==> src/rtl/vend_controller_if.sv <==
// Vending controller bus: payment/selection/dispense inputs and the registered status outputs.
// master = machine front panel and dispenser, slave = vend_controller.
interface vend_controller_if;
   logic       coin;
   logic       refund;
   logic [1:0] sel_req;
   logic       disp_ack;
   logic [1:0] sel_gnt;
   logic       disp_req;
   logic       disp_slot;
   logic [2:0] credit;
   logic       coin_rej;
   logic       change_pulse;
   logic       fault;

   modport master (
      output coin, refund, sel_req, disp_ack,
      input  sel_gnt, disp_req, disp_slot, credit, coin_rej, change_pulse, fault
   );

   modport slave (
      input  coin, refund, sel_req, disp_ack,
      output sel_gnt, disp_req, disp_slot, credit, coin_rej, change_pulse, fault
   );
endinterface

==> src/rtl/vend_controller.sv <==
// Coin-credit vending FSM with a timed dispense handshake, refund/change and a sticky fault.
// Define VEND_ROUND_ROBIN_EN for round-robin slot arbitration; otherwise slot 0 has fixed priority.
module vend_controller #(
   parameter int unsigned PRICE   = 3,
   parameter int unsigned TIMEOUT = 12
) (
   input logic              clk,
   input logic              rst,
   vend_controller_if.slave bus
);
   localparam int unsigned CW = 3;
   localparam int unsigned TW = 4;
   localparam logic [CW-1:0] CMAX    = 3'd7;
   localparam logic [CW-1:0] PRICE_C = CW'(PRICE);
   localparam logic [TW-1:0] TLAST   = TW'(TIMEOUT - 1);

   typedef enum logic [2:0] {IDLE, GRANT, DISP, CHANGE, FAULT} state_t;

   state_t        state;
   logic [1:0]    rst_pipe;
   logic          rst_hold;
   logic [TW-1:0] tcnt;
   logic          drain;
   logic          gnt_slot;
   logic [CW-1:0] credit_inc;
   logic [CW:0]   restore_sum;

   // Release of rst is re-timed: the FSM stays frozen at reset values until the pipe drains.
   always_ff @(posedge clk or posedge rst) begin
      if (rst) rst_pipe <= 2'b11;
      else     rst_pipe <= {rst_pipe[0], 1'b0};
   end
   assign rst_hold = rst_pipe[1];

`ifdef VEND_ROUND_ROBIN_EN
   logic rr_ptr;  // slot preferred on the next contention

   always_comb begin
      gnt_slot = !bus.sel_req[0];
      if (bus.sel_req == 2'b11) gnt_slot = rr_ptr;
   end
`else
   always_comb begin
      gnt_slot = !bus.sel_req[0];
   end
`endif

   assign credit_inc  = bus.credit + CW'(bus.coin && (bus.credit != CMAX));
   assign restore_sum = {1'b0, bus.credit} + (CW+1)'(PRICE);

   always_ff @(posedge clk or posedge rst) begin
      if (rst) begin
         state            <= IDLE;
         bus.credit       <= '0;
         bus.sel_gnt      <= '0;
         bus.disp_req     <= 1'b0;
         bus.disp_slot    <= 1'b0;
         bus.coin_rej     <= 1'b0;
         bus.change_pulse <= 1'b0;
         bus.fault        <= 1'b0;
         tcnt             <= '0;
         drain            <= 1'b0;
`ifdef VEND_ROUND_ROBIN_EN
         rr_ptr           <= 1'b0;
`endif
      end else if (!rst_hold) begin
         bus.sel_gnt      <= '0;
         bus.coin_rej     <= bus.coin;
         bus.change_pulse <= 1'b0;
         case (state)
            IDLE: begin
               if (bus.refund && (bus.credit != '0)) begin
                  state <= CHANGE;
               end else begin
                  bus.coin_rej <= bus.coin && (bus.credit == CMAX);
                  if ((bus.sel_req != '0) && (bus.credit >= PRICE_C)) begin
                     state         <= GRANT;
                     bus.sel_gnt   <= gnt_slot ? 2'b10 : 2'b01;
                     bus.disp_slot <= gnt_slot;
                     bus.credit    <= credit_inc - PRICE_C;
`ifdef VEND_ROUND_ROBIN_EN
                     rr_ptr        <= !gnt_slot;
`endif
                  end else begin
                     bus.credit <= credit_inc;
                  end
               end
            end
            GRANT: begin
               state        <= DISP;
               bus.disp_req <= 1'b1;
               tcnt         <= '0;
            end
            DISP: begin
               // An ack on the final timeout cycle still counts as a delivery.
               if (bus.disp_ack) begin
                  bus.disp_req <= 1'b0;
                  state        <= (bus.credit != '0) ? CHANGE : IDLE;
               end else if (tcnt == TLAST) begin
                  bus.disp_req <= 1'b0;
                  bus.fault    <= 1'b1;
                  state        <= FAULT;
                  bus.credit   <= restore_sum[CW] ? CMAX : restore_sum[CW-1:0];
               end else begin
                  tcnt <= tcnt + TW'(1);
               end
            end
            CHANGE: begin
               if (bus.credit != '0) begin
                  bus.change_pulse <= 1'b1;
                  bus.credit       <= bus.credit - CW'(1);
               end else begin
                  state <= IDLE;
               end
            end
            FAULT: begin
               // Terminal until rst; refund still pays out the restored credit.
               if (drain) begin
                  if (bus.credit != '0) begin
                     bus.change_pulse <= 1'b1;
                     bus.credit       <= bus.credit - CW'(1);
                  end else begin
                     drain <= 1'b0;
                  end
               end else if (bus.refund && (bus.credit != '0)) begin
                  drain <= 1'b1;
               end
            end
            default: state <= IDLE;
         endcase
      end
   end
endmodule
==> src/flat_wrapper.sv <==
// flat-port wrapper written by rule: the top's interface ports become plain ports
module vend_controller_flat 
#(
   parameter int unsigned PRICE   = 3,
   parameter int unsigned TIMEOUT = 12
)
  (clk, rst, bus_coin, bus_refund, bus_sel_req, bus_disp_ack, bus_sel_gnt, bus_disp_req, bus_disp_slot, bus_credit, bus_coin_rej, bus_change_pulse, bus_fault);
  vend_controller_if bus_i ();
  input logic clk;
  input logic rst;
  input wire logic [$bits(bus_i.coin)-1:0] bus_coin;
  input wire logic [$bits(bus_i.refund)-1:0] bus_refund;
  input wire logic [$bits(bus_i.sel_req)-1:0] bus_sel_req;
  input wire logic [$bits(bus_i.disp_ack)-1:0] bus_disp_ack;
  output wire logic [$bits(bus_i.sel_gnt)-1:0] bus_sel_gnt;
  output wire logic [$bits(bus_i.disp_req)-1:0] bus_disp_req;
  output wire logic [$bits(bus_i.disp_slot)-1:0] bus_disp_slot;
  output wire logic [$bits(bus_i.credit)-1:0] bus_credit;
  output wire logic [$bits(bus_i.coin_rej)-1:0] bus_coin_rej;
  output wire logic [$bits(bus_i.change_pulse)-1:0] bus_change_pulse;
  output wire logic [$bits(bus_i.fault)-1:0] bus_fault;
  assign bus_i.coin = bus_coin;
  assign bus_i.refund = bus_refund;
  assign bus_i.sel_req = bus_sel_req;
  assign bus_i.disp_ack = bus_disp_ack;
  assign bus_sel_gnt = bus_i.sel_gnt;
  assign bus_disp_req = bus_i.disp_req;
  assign bus_disp_slot = bus_i.disp_slot;
  assign bus_credit = bus_i.credit;
  assign bus_coin_rej = bus_i.coin_rej;
  assign bus_change_pulse = bus_i.change_pulse;
  assign bus_fault = bus_i.fault;
  vend_controller #(.PRICE(PRICE), .TIMEOUT(TIMEOUT)) u_core (.clk(clk), .rst(rst), .bus(bus_i));
endmodule
==> config.mk <==
export PLATFORM = ihp-sg13g2
export DESIGN_NAME = vend_controller_flat
export DESIGN_NICKNAME = d
export VERILOG_FILES = /design/src/rtl/vend_controller_if.sv /design/src/rtl/vend_controller.sv /design/src/flat_wrapper.sv
export SDC_FILE = /design/constraint.sdc
export NUM_CORES = 1
export LEC_CHECK = 0
export BUFFER_PORTS_ARGS = -buffer_cell sg13g2_buf_2
export CAP_MARGIN = 20
export CELL_PAD_IN_SITES_DETAIL_PLACEMENT = 1
export CELL_PAD_IN_SITES_GLOBAL_PLACEMENT = 2
export CORE_ASPECT_RATIO = 0.75
export CORE_MARGIN = 18
export CORE_UTILIZATION = 40
export DETAILED_ROUTE_END_ITERATION = 7
export PLACE_DENSITY = 0.95
export SLEW_MARGIN = 20
export SYNTH_ARGS = -nofsm -noshare
export SYNTH_HDL_FRONTEND = slang
export SYNTH_SLANG_ARGS = --single-unit
==> constraint.sdc <==
create_clock -name clk -period 2.2 [get_ports clk]
set_input_delay 0.11 -clock clk [delete_from_list [all_inputs] [get_ports clk]]
set_output_delay 0.11 -clock clk [all_outputs]
set_load 0.005 [all_outputs]
==> metrics.csv, run 1 <==
metric,value,unit
syn_avg_cell_area,14.7,um2
drtPass1Iterations,4,
io_buffers,16,
track_usage,5.46,%
r2r_slack,0.91,ns
power_per_cell_area,589,nW/um2
cts_setup_buffers,0,
root_buffer,buf_4,
synth_seq_cells,20,
crit_start,u_core.state[0],
vias,1245,
worst_r2r_startpoint,u_core.state[0],
power,1.51,mW
drv_fanout,0,
required,2.27,ns
worst_pin_slew,0.252,ns
ys_types,30,
hold_violations,0,
overflow,0,
start_util,41.9,%
endpoint_kind,register,
wl_metal2,2.50,mm
nets,195,
metal4_length,211,um
irDropWorstVdd,5830,uV
fmax,775,MHz
cts_buffers,5,
synth_flop_cell,dfrbpq_1,
synth_cells,163,
setup_violations,0,
wl_per_cell,26.3,um
num_rows,17,
maxSlewHeadroom,89.9,%
dieWidth,125,um
layout-drive-gt1-share,14.5,%
holdWs,0.128,ns
syn-cell-area,2390,um2
ant_nets,0,
grt_max_degree,9,
taps,0,
drt_iter0_drc,66,
hold_class,in2reg,
critPathArrivalTime,1.37,ns
clock_sinks,20,
cts_resized,0,
dp_hpwl,3.82,mm
startpoint_type,register,
outcome,"finished, final reports clean",
syn_nets,170,
diodes,0,
clock_latency,0.19,ns
die_y,103,um
cts_tree,done,
synth_warnings,1,
maxSlewViolCount,0,
fin_util,45.1,%
grt_pass1_vias,1261,
clockBufferDepth,2,
grt_first_pass_wirelength,7.82,mm
rsz0062_at_grt,false,
clkTransAtPathRegs,0.04,ns
viasPerCell,6.69,
power_leakage,186,nW
cap_viol_max_count,0,
hp-start,bus_sel_req[0],
finalClockSkew,0.00244,ns
drc,0,
dpl_cell_area,2500,um2
coreArea,5710,um2
wirelength,4.90,mm
synth_seq_area_share,41.0,%
synthToLayoutAreaGrowth,7.59,%
wl_metal3,2.17,mm
worst-setup-path-type,reg2reg,
layout_common_cells,"o21ai_1 (23), dfrbpq_1 (20), buf_2 (16)",
design_area,2570,um2
min_period,1.29,ns
period_share,58.7,%
die-area,12900,um2
antenna_found_initial,0,
path_max_fanout,7,
layout_commonest_cell,o21ai_1,
fin_tns_setup,0,ns
gp_congestion,0.455,
num_io_pins,17,
hold_buffers,0,
h-tree-depth,2,
-- critical path: stages (launching register included) --
cell      delay (ns)
dfrbpq_1        0.22
buf_1           0.18
nand2b_1        0.11
o21ai_1         0.12
nand3b_1        0.19
nor3_1          0.16
mux2_1          0.19
-- flip-flops by register name, summed over array words and instances (netlist names) --
name and count:
u_core.bus.disp_req 1, u_core.state 3, u_core.bus.credit 3, u_core.drain 1, u_core.bus.fault 1, u_core.tcnt 4, u_core.bus.change_pulse 1, u_core.rst_pipe 2
u_core.bus.disp_slot 1, u_core.bus.sel_gnt 2, u_core.bus.coin_rej 1
-- where the power goes --
group	internal (mW)	switching [mW]
Clock	0.0835	0.0811
Combinational	0.260	0.362
Sequential	0.653	0.0746
-- layer usage --
layer / up-vias / GRT usage, % / part of all wire (%)
Metal5: - / 0 / 0.22
Metal4: 2 / 0 / 4.3
Metal3: 43 / 8.48 / 44
Metal2: 566 / 14.1 / 51
Metal1: 634 / - / -
-- worst paths after layout --
kind	to	cells past startpoint
max reg2reg	u_core.tcnt[3]	6
max in group asynchronous	u_core.bus.sel_gnt[1]	3
min	u_core.bus.sel_gnt[0]	2
min reg2reg	u_core.rst_pipe[1]	0
max	u_core.tcnt[3]	6
min in group asynchronous	u_core.bus.fault	2
-- metrics by stage --
| stage | cells | setup slack, ns |
|---|---|---|
| floorplan | 163 | 1.20 |
| global placement | 181 | 1.02 |
| detailed placement | 181 | 0.905 |
| CTS | 186 | 0.894 |
| global route | 186 | 0.795 |
| finish | 186 | 0.910 |
-- logic make-up (layout without fill, tap and decap cells) --
kind of cell,after synthesis,after routing,share of synthesized area (%)
AO/OA/AOI/OAI,51,51,21.3
buffers and inverters,22,45,7.82
AND/OR/NAND/NOR,63,63,25.1
flip-flops,20,20,41.0
multiplexers,6,6,4.56
other,1,1,0.304
-- cell usage after synthesis, types with 2 or more instances --
| cell | n | area, um2 |
|---|---|---|
| nand3_1 | 5 | 45.4 |
| nand2_1 | 9 | 65.3 |
| dfrbpq_1 | 20 | 980 |
| nand2b_1 | 6 | 54.4 |
| buf_8 | 3 | 70.8 |
| or3_1 | 2 | 25.4 |
| nor3_1 | 7 | 63.5 |
| buf_1 | 4 | 29.0 |
| a21oi_1 | 13 | 118 |
| inv_1 | 13 | 70.8 |
| a21o_1 | 4 | 50.8 |
| and3_1 | 3 | 38.1 |
| and2_1 | 8 | 72.6 |
| nor2_1 | 5 | 36.3 |
| nor2b_1 | 4 | 36.3 |
| a22oi_1 | 8 | 86.8 |
| o21ai_1 | 23 | 209 |
| a221oi_1 | 3 | 43.5 |
| nor2_2 | 2 | 21.8 |
| nand4_1 | 3 | 32.7 |
| mux2_1 | 6 | 109 |
| or2_1 | 3 | 27.2 |
| nand3b_1 | 2 | 25.4 |
-- cell type report --
| cell class | instances | area, um2 |
|---|---|---|
| clock buffer | 5 | 72.6 |
| fill | 419 | 3140 |
| inverter | 14 | 78.0 |
| multi-input combinational | 120 | 1220 |
| sequential | 20 | 980 |
| tie | 1 | 7.26 |
| timing repair buffer | 26 | 218 |
Note: power is estimated with default switching activity, not from simulation.
==> inputs of run 2 (changes only) <==
--- a/config.mk
+++ b/config.mk
@@ -11,9 +11,9 @@
 export CELL_PAD_IN_SITES_GLOBAL_PLACEMENT = 2
 export CORE_ASPECT_RATIO = 0.75
 export CORE_MARGIN = 18
-export CORE_UTILIZATION = 40
+export CORE_UTILIZATION = 37
 export DETAILED_ROUTE_END_ITERATION = 7
-export PLACE_DENSITY = 0.95
+export PLACE_DENSITY = 0.9
 export SLEW_MARGIN = 20
 export SYNTH_ARGS = -nofsm -noshare
 export SYNTH_HDL_FRONTEND = slang
==> constraint.sdc (replaced) <==
create_clock -name clk -period 1.2 [get_ports clk]
set_input_delay 0.06 -clock clk [delete_from_list [all_inputs] [get_ports clk]]
set_output_delay 0.06 -clock clk [all_outputs]
set_load 0.005 [all_outputs]
==> run 2 against run 1 <==
Compared with the run above: sequential share of layout area is 0.91 points lower; clock-buffer cell count stayed put; register-to-register slack worse by 0.87 ns; combinational power is 90% higher; sequential power is 88% higher; final cell count is 3.8% higher; cell area is 2.8% higher; die area is 5.5% higher; flip-flop and latch count stayed put; worst hold slack worse by 0.048 ns; power is 88% higher; global-route usage hardly changed; critical endpoint is now u_core.bus.credit[2]; highest routed layer is now Metal4.
==> metrics.csv, run 2 (synthesis gave the netlist of run 1 again) <==
metric,value,unit
largest_register_ff_count,4,
num_io_pins,17,
start_util,38.1,%
hold_violations,0,
endpoint_kind,register,
largestRegisters,"u_core.tcnt (4), u_core.bus.credit (3), u_core.state (3)",
cap_viol_max_count,0,
nets,202,
fmax,858,MHz
p_clk_share,10.5,%
io_buffers,16,
synthToLayoutAreaGrowth,10.6,%
irDropWorstVdd,7000,uV
largest_register,u_core.tcnt,
clkTransAtPathRegs,0.04,ns
p_comb_share,41.3,%
worst-setup-path-type,reg2reg,
drtPass1Iterations,4,
clockBufferDepth,2,
period_share,97.1,%
dieWidth,129,um
required,1.27,ns
layout-drive-gt1-share,17.6,%
maxSlewViolCount,0,
wirelength,5.12,mm
drc,0,
layout_common_cells,"o21ai_1 (23), buf_2 (18), dfrbpq_1 (18)",
outcome,"finished, final reports clean",
rsz0062_at_grt,true,
wl_per_cell,26.5,um
track_usage,5.50,%
seq_power_share,48.1,%
dp.cells,188,
diodes,0,
coreArea,6270,um2
die_y,106,um
setup_violations,0,
worst_slack,0.0351,ns
taps,0,
root_buffer,buf_4,
hold_class,in2reg,
worst_pin_slew,0.234,ns
cts_buffers,5,
grt_pass1_vias,1313,
cts_resized,0,
num_rows,18,
power_per_cell_area,1080,nW/um2
overflow,0,
clock_sinks,20,
hold_buffers,0,
dp_hpwl,4.03,mm
drt_iter0_drc,83,
die-area,13600,um2
h-tree-depth,2,
grt_max_degree,9,
drv_fanout,0,
min_period,1.16,ns
metal4_length,82,um
wl_metal3,2.34,mm
critPathArrivalTime,1.24,ns
vias,1284,
cts_setup_buffers,0,
place_worst_setup_slack,0.0607,ns
fin_tns_setup,0,ns
cts_tree,done,
final-instance-count-excl-fill,193,
intPower,1.86,mW
finalClockSkew,0.00260,ns
antenna_found_initial,0,
clock_latency,0.19,ns
power_leakage,218,nW
wl_metal2,2.70,mm
maxSlewHeadroom,90.7,%
path_max_fanout,6,
grt_first_pass_wirelength,8.14,mm
viasPerCell,6.65,
startpoint_type,register,
gp_congestion,0.455,
p_sw,0.997,mW
ant_nets,0,
swShare,34.9,%
layout_commonest_cell,o21ai_1,
==> run 2: cell types whose count changed in the layout (fill, tap and decap cells not counted), sizes merged <==
cell and delta:
buf +7
==> run 2: worst max-delay path, cell delays in order (launching register included) <==
cell and delay, ns:
dfrbpq_1 0.24, and2_1 0.15, a21oi_1 0.10, o21ai_1 0.16, and3_2 0.21, mux2_1 0.18
==> run 2: final cells by class <==
cell class                      count  area [um2]
Tie cell                            1        7.26
Sequential cell                    20         983
Timing Repair Buffer               33         272
Fill cell                         460        3630
Multi-Input combinational cell    120        1230
Inverter                           14        78.0
Clock buffer                        5        72.6
==> run 2: through the flow <==
stage | utilization (%) | instance area (um2) | hold slack (ns) | power (mW)
final | 42.2 | 2640 | 0.0796 | 2.85
after global routing | 42.2 | 2640 | 0.0724 | 3.03
after CTS | 41.8 | 2620 | 0.0736 | 2.83
after detailed placement | 40.7 | 2550 | 0.188 | 2.51
after global placement | 40.7 | 2550 | 0.188 | 2.45
after floorplan | - | 2390 | 0.163 | 2.20
==> run 2: per-layer routing <==
| metal | GRT usage [%] | share of wire (%) | up-vias |
|---|---|---|---|
| Metal2 | 13.7 | 53 | 611 |
| Metal3 | 8.85 | 46 | 19 |
| Metal5 | 0 | 0 | - |
| Metal1 | - | - | 654 |
| Metal4 | 0 | 1.6 | 0 |
==> run 2: path summary, 6_finish.rpt <==
check                                   start                     to  slack (ns)  cells past startpoint
max in group asynchronous                 rst    u_core.bus.coin_rej        0.71                      3
max reg2reg                    u_core.tcnt[0]   u_core.bus.credit[2]        0.04                      5
max                            u_core.tcnt[0]   u_core.bus.credit[2]        0.04                      5
min in group asynchronous                 rst        u_core.state[0]        0.21                      2
min                            bus_sel_req[0]  u_core.bus.sel_gnt[0]        0.08                      2
min reg2reg                u_core.rst_pipe[0]     u_core.rst_pipe[1]        0.20                      0
==> run 2: power by group through the flow <==
stage	Clock (mW)	Combinational, mW	Sequential [mW]
global placement	0	1.09	1.35
CTS	0.315	1.15	1.37
global route	0.345	1.29	1.40
detailed placement	0	1.14	1.38
floorplan	0	0.906	1.30
finish	0.301	1.18	1.37
==> inputs of run 3 (changes only) <==
--- a/config.mk
+++ b/config.mk
@@ -11,9 +11,10 @@
 export CELL_PAD_IN_SITES_GLOBAL_PLACEMENT = 2
 export CORE_ASPECT_RATIO = 0.75
 export CORE_MARGIN = 18
-export CORE_UTILIZATION = 37
+export CORE_UTILIZATION = 39
+export CTS_BUF_LIST = sg13g2_buf_8
 export DETAILED_ROUTE_END_ITERATION = 7
-export PLACE_DENSITY = 0.9
+export PLACE_DENSITY = 0.93
 export SLEW_MARGIN = 20
 export SYNTH_ARGS = -nofsm -noshare
 export SYNTH_HDL_FRONTEND = slang
==> constraint.sdc (replaced) <==
create_clock -name clk -period 1.1 [get_ports clk]
set_input_delay 0.055 -clock clk [delete_from_list [all_inputs] [get_ports clk]]
set_output_delay 0.055 -clock clk [all_outputs]
set_load 0.005 [all_outputs]
==> run 3 against run 2 <==
Compared with the run above: setup slack worse by 0.017 ns; worst hold slack better by 0.048 ns; first-iteration DRC count up 53%; final cell count up 10%; cell area up 9.8%; critical endpoint is now u_core.bus.credit[1].
==> metrics.csv, run 3 (synthesis gave the netlist of run 1 again) <==
metric,value,unit
coreArea,5770,um2
largestRegisters,"u_core.tcnt (4), u_core.bus.credit (3), u_core.state (3)",
dieWidth,126,um
ant_nets,0,
clock_latency,0.14,ns
cap_viol_max_count,0,
cts_tree,done,
reg2reg_depth,7,
start_util,41.4,%
layout-drive-gt1-share,23.5,%
wl_per_cell,27.4,um
irDropWorstVdd,6230,uV
drc,0,
worst-setup-path-type,reg2reg,
power_leakage,171,nW
wl_metal2,3.10,mm
layout_common_cells,"buf_1 (29), o21ai_1 (23), buf_2 (20)",
worst_slack,0.0182,ns
period_share,98.3,%
num_io_pins,17,
place_worst_setup_slack,-0.0325,ns
worst_pin_slew,0.211,ns
antenna_found_initial,0,
num_rows,17,
taps,0,
grt_first_pass_wirelength,8.73,mm
die_y,104,um
hold_class,in2reg,
clockBufferDepth,2,
outcome,"finished, final reports clean",
p_clk_share,14.8,%
dp_hpwl,4.25,mm
largest_register,u_core.tcnt,
root_buffer,buf_8,
clock_sinks,20,
setup_violations,0,
drtPass1Iterations,4,
min_period,1.08,ns
critPathArrivalTime,1.10,ns
p_sw,1.22,mW
seq_power_share,41.2,%
layout_commonest_cell,buf_1,
die-area,13100,um2
drt_iter0_drc,127,
wirelength,5.83,mm
vias,1415,
hold_violations,0,
cts_buffers,5,
finalClockSkew,0.00214,ns
swShare,34.2,%
power_per_cell_area,1230,nW/um2
wl_metal3,2.49,mm
final-instance-count-excl-fill,213,
fmax,924,MHz
required,1.12,ns
metal4_length,234,um
hold_depth,2,
track_usage,6.04,%
h-tree-depth,2,
drv_fanout,0,
overflow,0,
io_buffers,16,
r2r_slack,0.02,ns
nets,222,
crit_start,u_core.bus.credit[0],
intPower,2.34,mW
clkTransAtPathRegs,0.03,ns
maxSlewHeadroom,91.6,%
hold_buffers,0,
grt_max_degree,9,
endpoint_kind,register,
hp-start,bus_sel_req[0],
synthToLayoutAreaGrowth,21.5,%
gp_congestion,0.468,
fillCellCount,423,
p_comb_share,44.0,%
min_to,u_core.bus.sel_gnt[0],
dp.cells,197,
viasPerCell,6.64,
diodes,0,
startpoint_type,register,
rsz0062_at_grt,true,
worst_r2r_startpoint,u_core.bus.credit[0],
grt_pass1_vias,1419,
r2r-end,u_core.bus.credit[1],
path_max_fanout,6,
maxSlewViolCount,0,
largest_register_ff_count,4,
==> run 3: cell type report <==
type                            instances  area [um2]  share of cell area [%]
Clock buffer                            5         118                    4.06
Timing Repair Buffer                   53         450                    15.5
Inverter                               14        78.0                    2.69
Tie cell                                1        7.26                   0.250
Multi-Input combinational cell        120        1260                    43.4
Sequential cell                        20         991                    34.1
==> run 3: how the worst max path moves through the flow <==
stage / to / cells past startpoint
3_3_place_gp: u_core.bus.credit[0] / 6
5_1_grt: u_core.bus.credit[1] / 6
4_1_cts: u_core.bus.credit[1] / 6
6_report: u_core.bus.credit[1] / 7
3_5_place_dp: u_core.bus.credit[2] / 6
2_1_floorplan: u_core.bus.credit[2] / 5
==> run 3: critical path, stage by stage, from the launching register on <==
cell and delay [ns]:
dfrbpq_2 0.21, buf_4 0.12, buf_1 0.11, inv_1 0.07
a22oi_1 0.12, a22oi_1 0.12, o21ai_1 0.12, a22oi_1 0.08
==> run 3: power groups by stage <==
| stage | combinational, mW | sequential (mW) | clock [mW] |
|---|---|---|---|
| after global placement | 1.27 | 1.44 | 0 |
| after floorplan | 0.988 | 1.41 | 0 |
| after global routing | 1.73 | 1.49 | 0.560 |
| final | 1.57 | 1.47 | 0.526 |
| after detailed placement | 1.35 | 1.46 | 0 |
| after CTS | 1.38 | 1.46 | 0.533 |
==> run 3: routing by layer <==
metal	vias to the layer above	track usage, %	share of wire (%)
Metal5	-	0	0.017
Metal4	2	0	4.0
Metal3	51	9.25	43
Metal2	671	15.7	53
Metal1	691	-	-
==> run 3: timing repair <==
item / in CTS / in global routing
setup endpoints to repair: 6 / 11
pin swaps: 0 / 8
gates cloned: 0 / 0
setup buffers: 1 / 10
resized for setup: 2 / 19
hold endpoints to repair: 0 / 0
==> run 3: per-stage QoR <==
stage	hold WS [ns]	TNS [ns]	utilization (%)	instance area [um2]	power [mW]
after floorplan	0.158	0	-	2390	2.40
after global placement	0.211	0	45.4	2620	2.72
after detailed placement	0.212	-0.145	45.4	2620	2.80
after CTS	0.122	0	47.8	2760	3.37
after global routing	0.132	-0.171	50.3	2900	3.78
final	0.127	0	50.3	2900	3.56
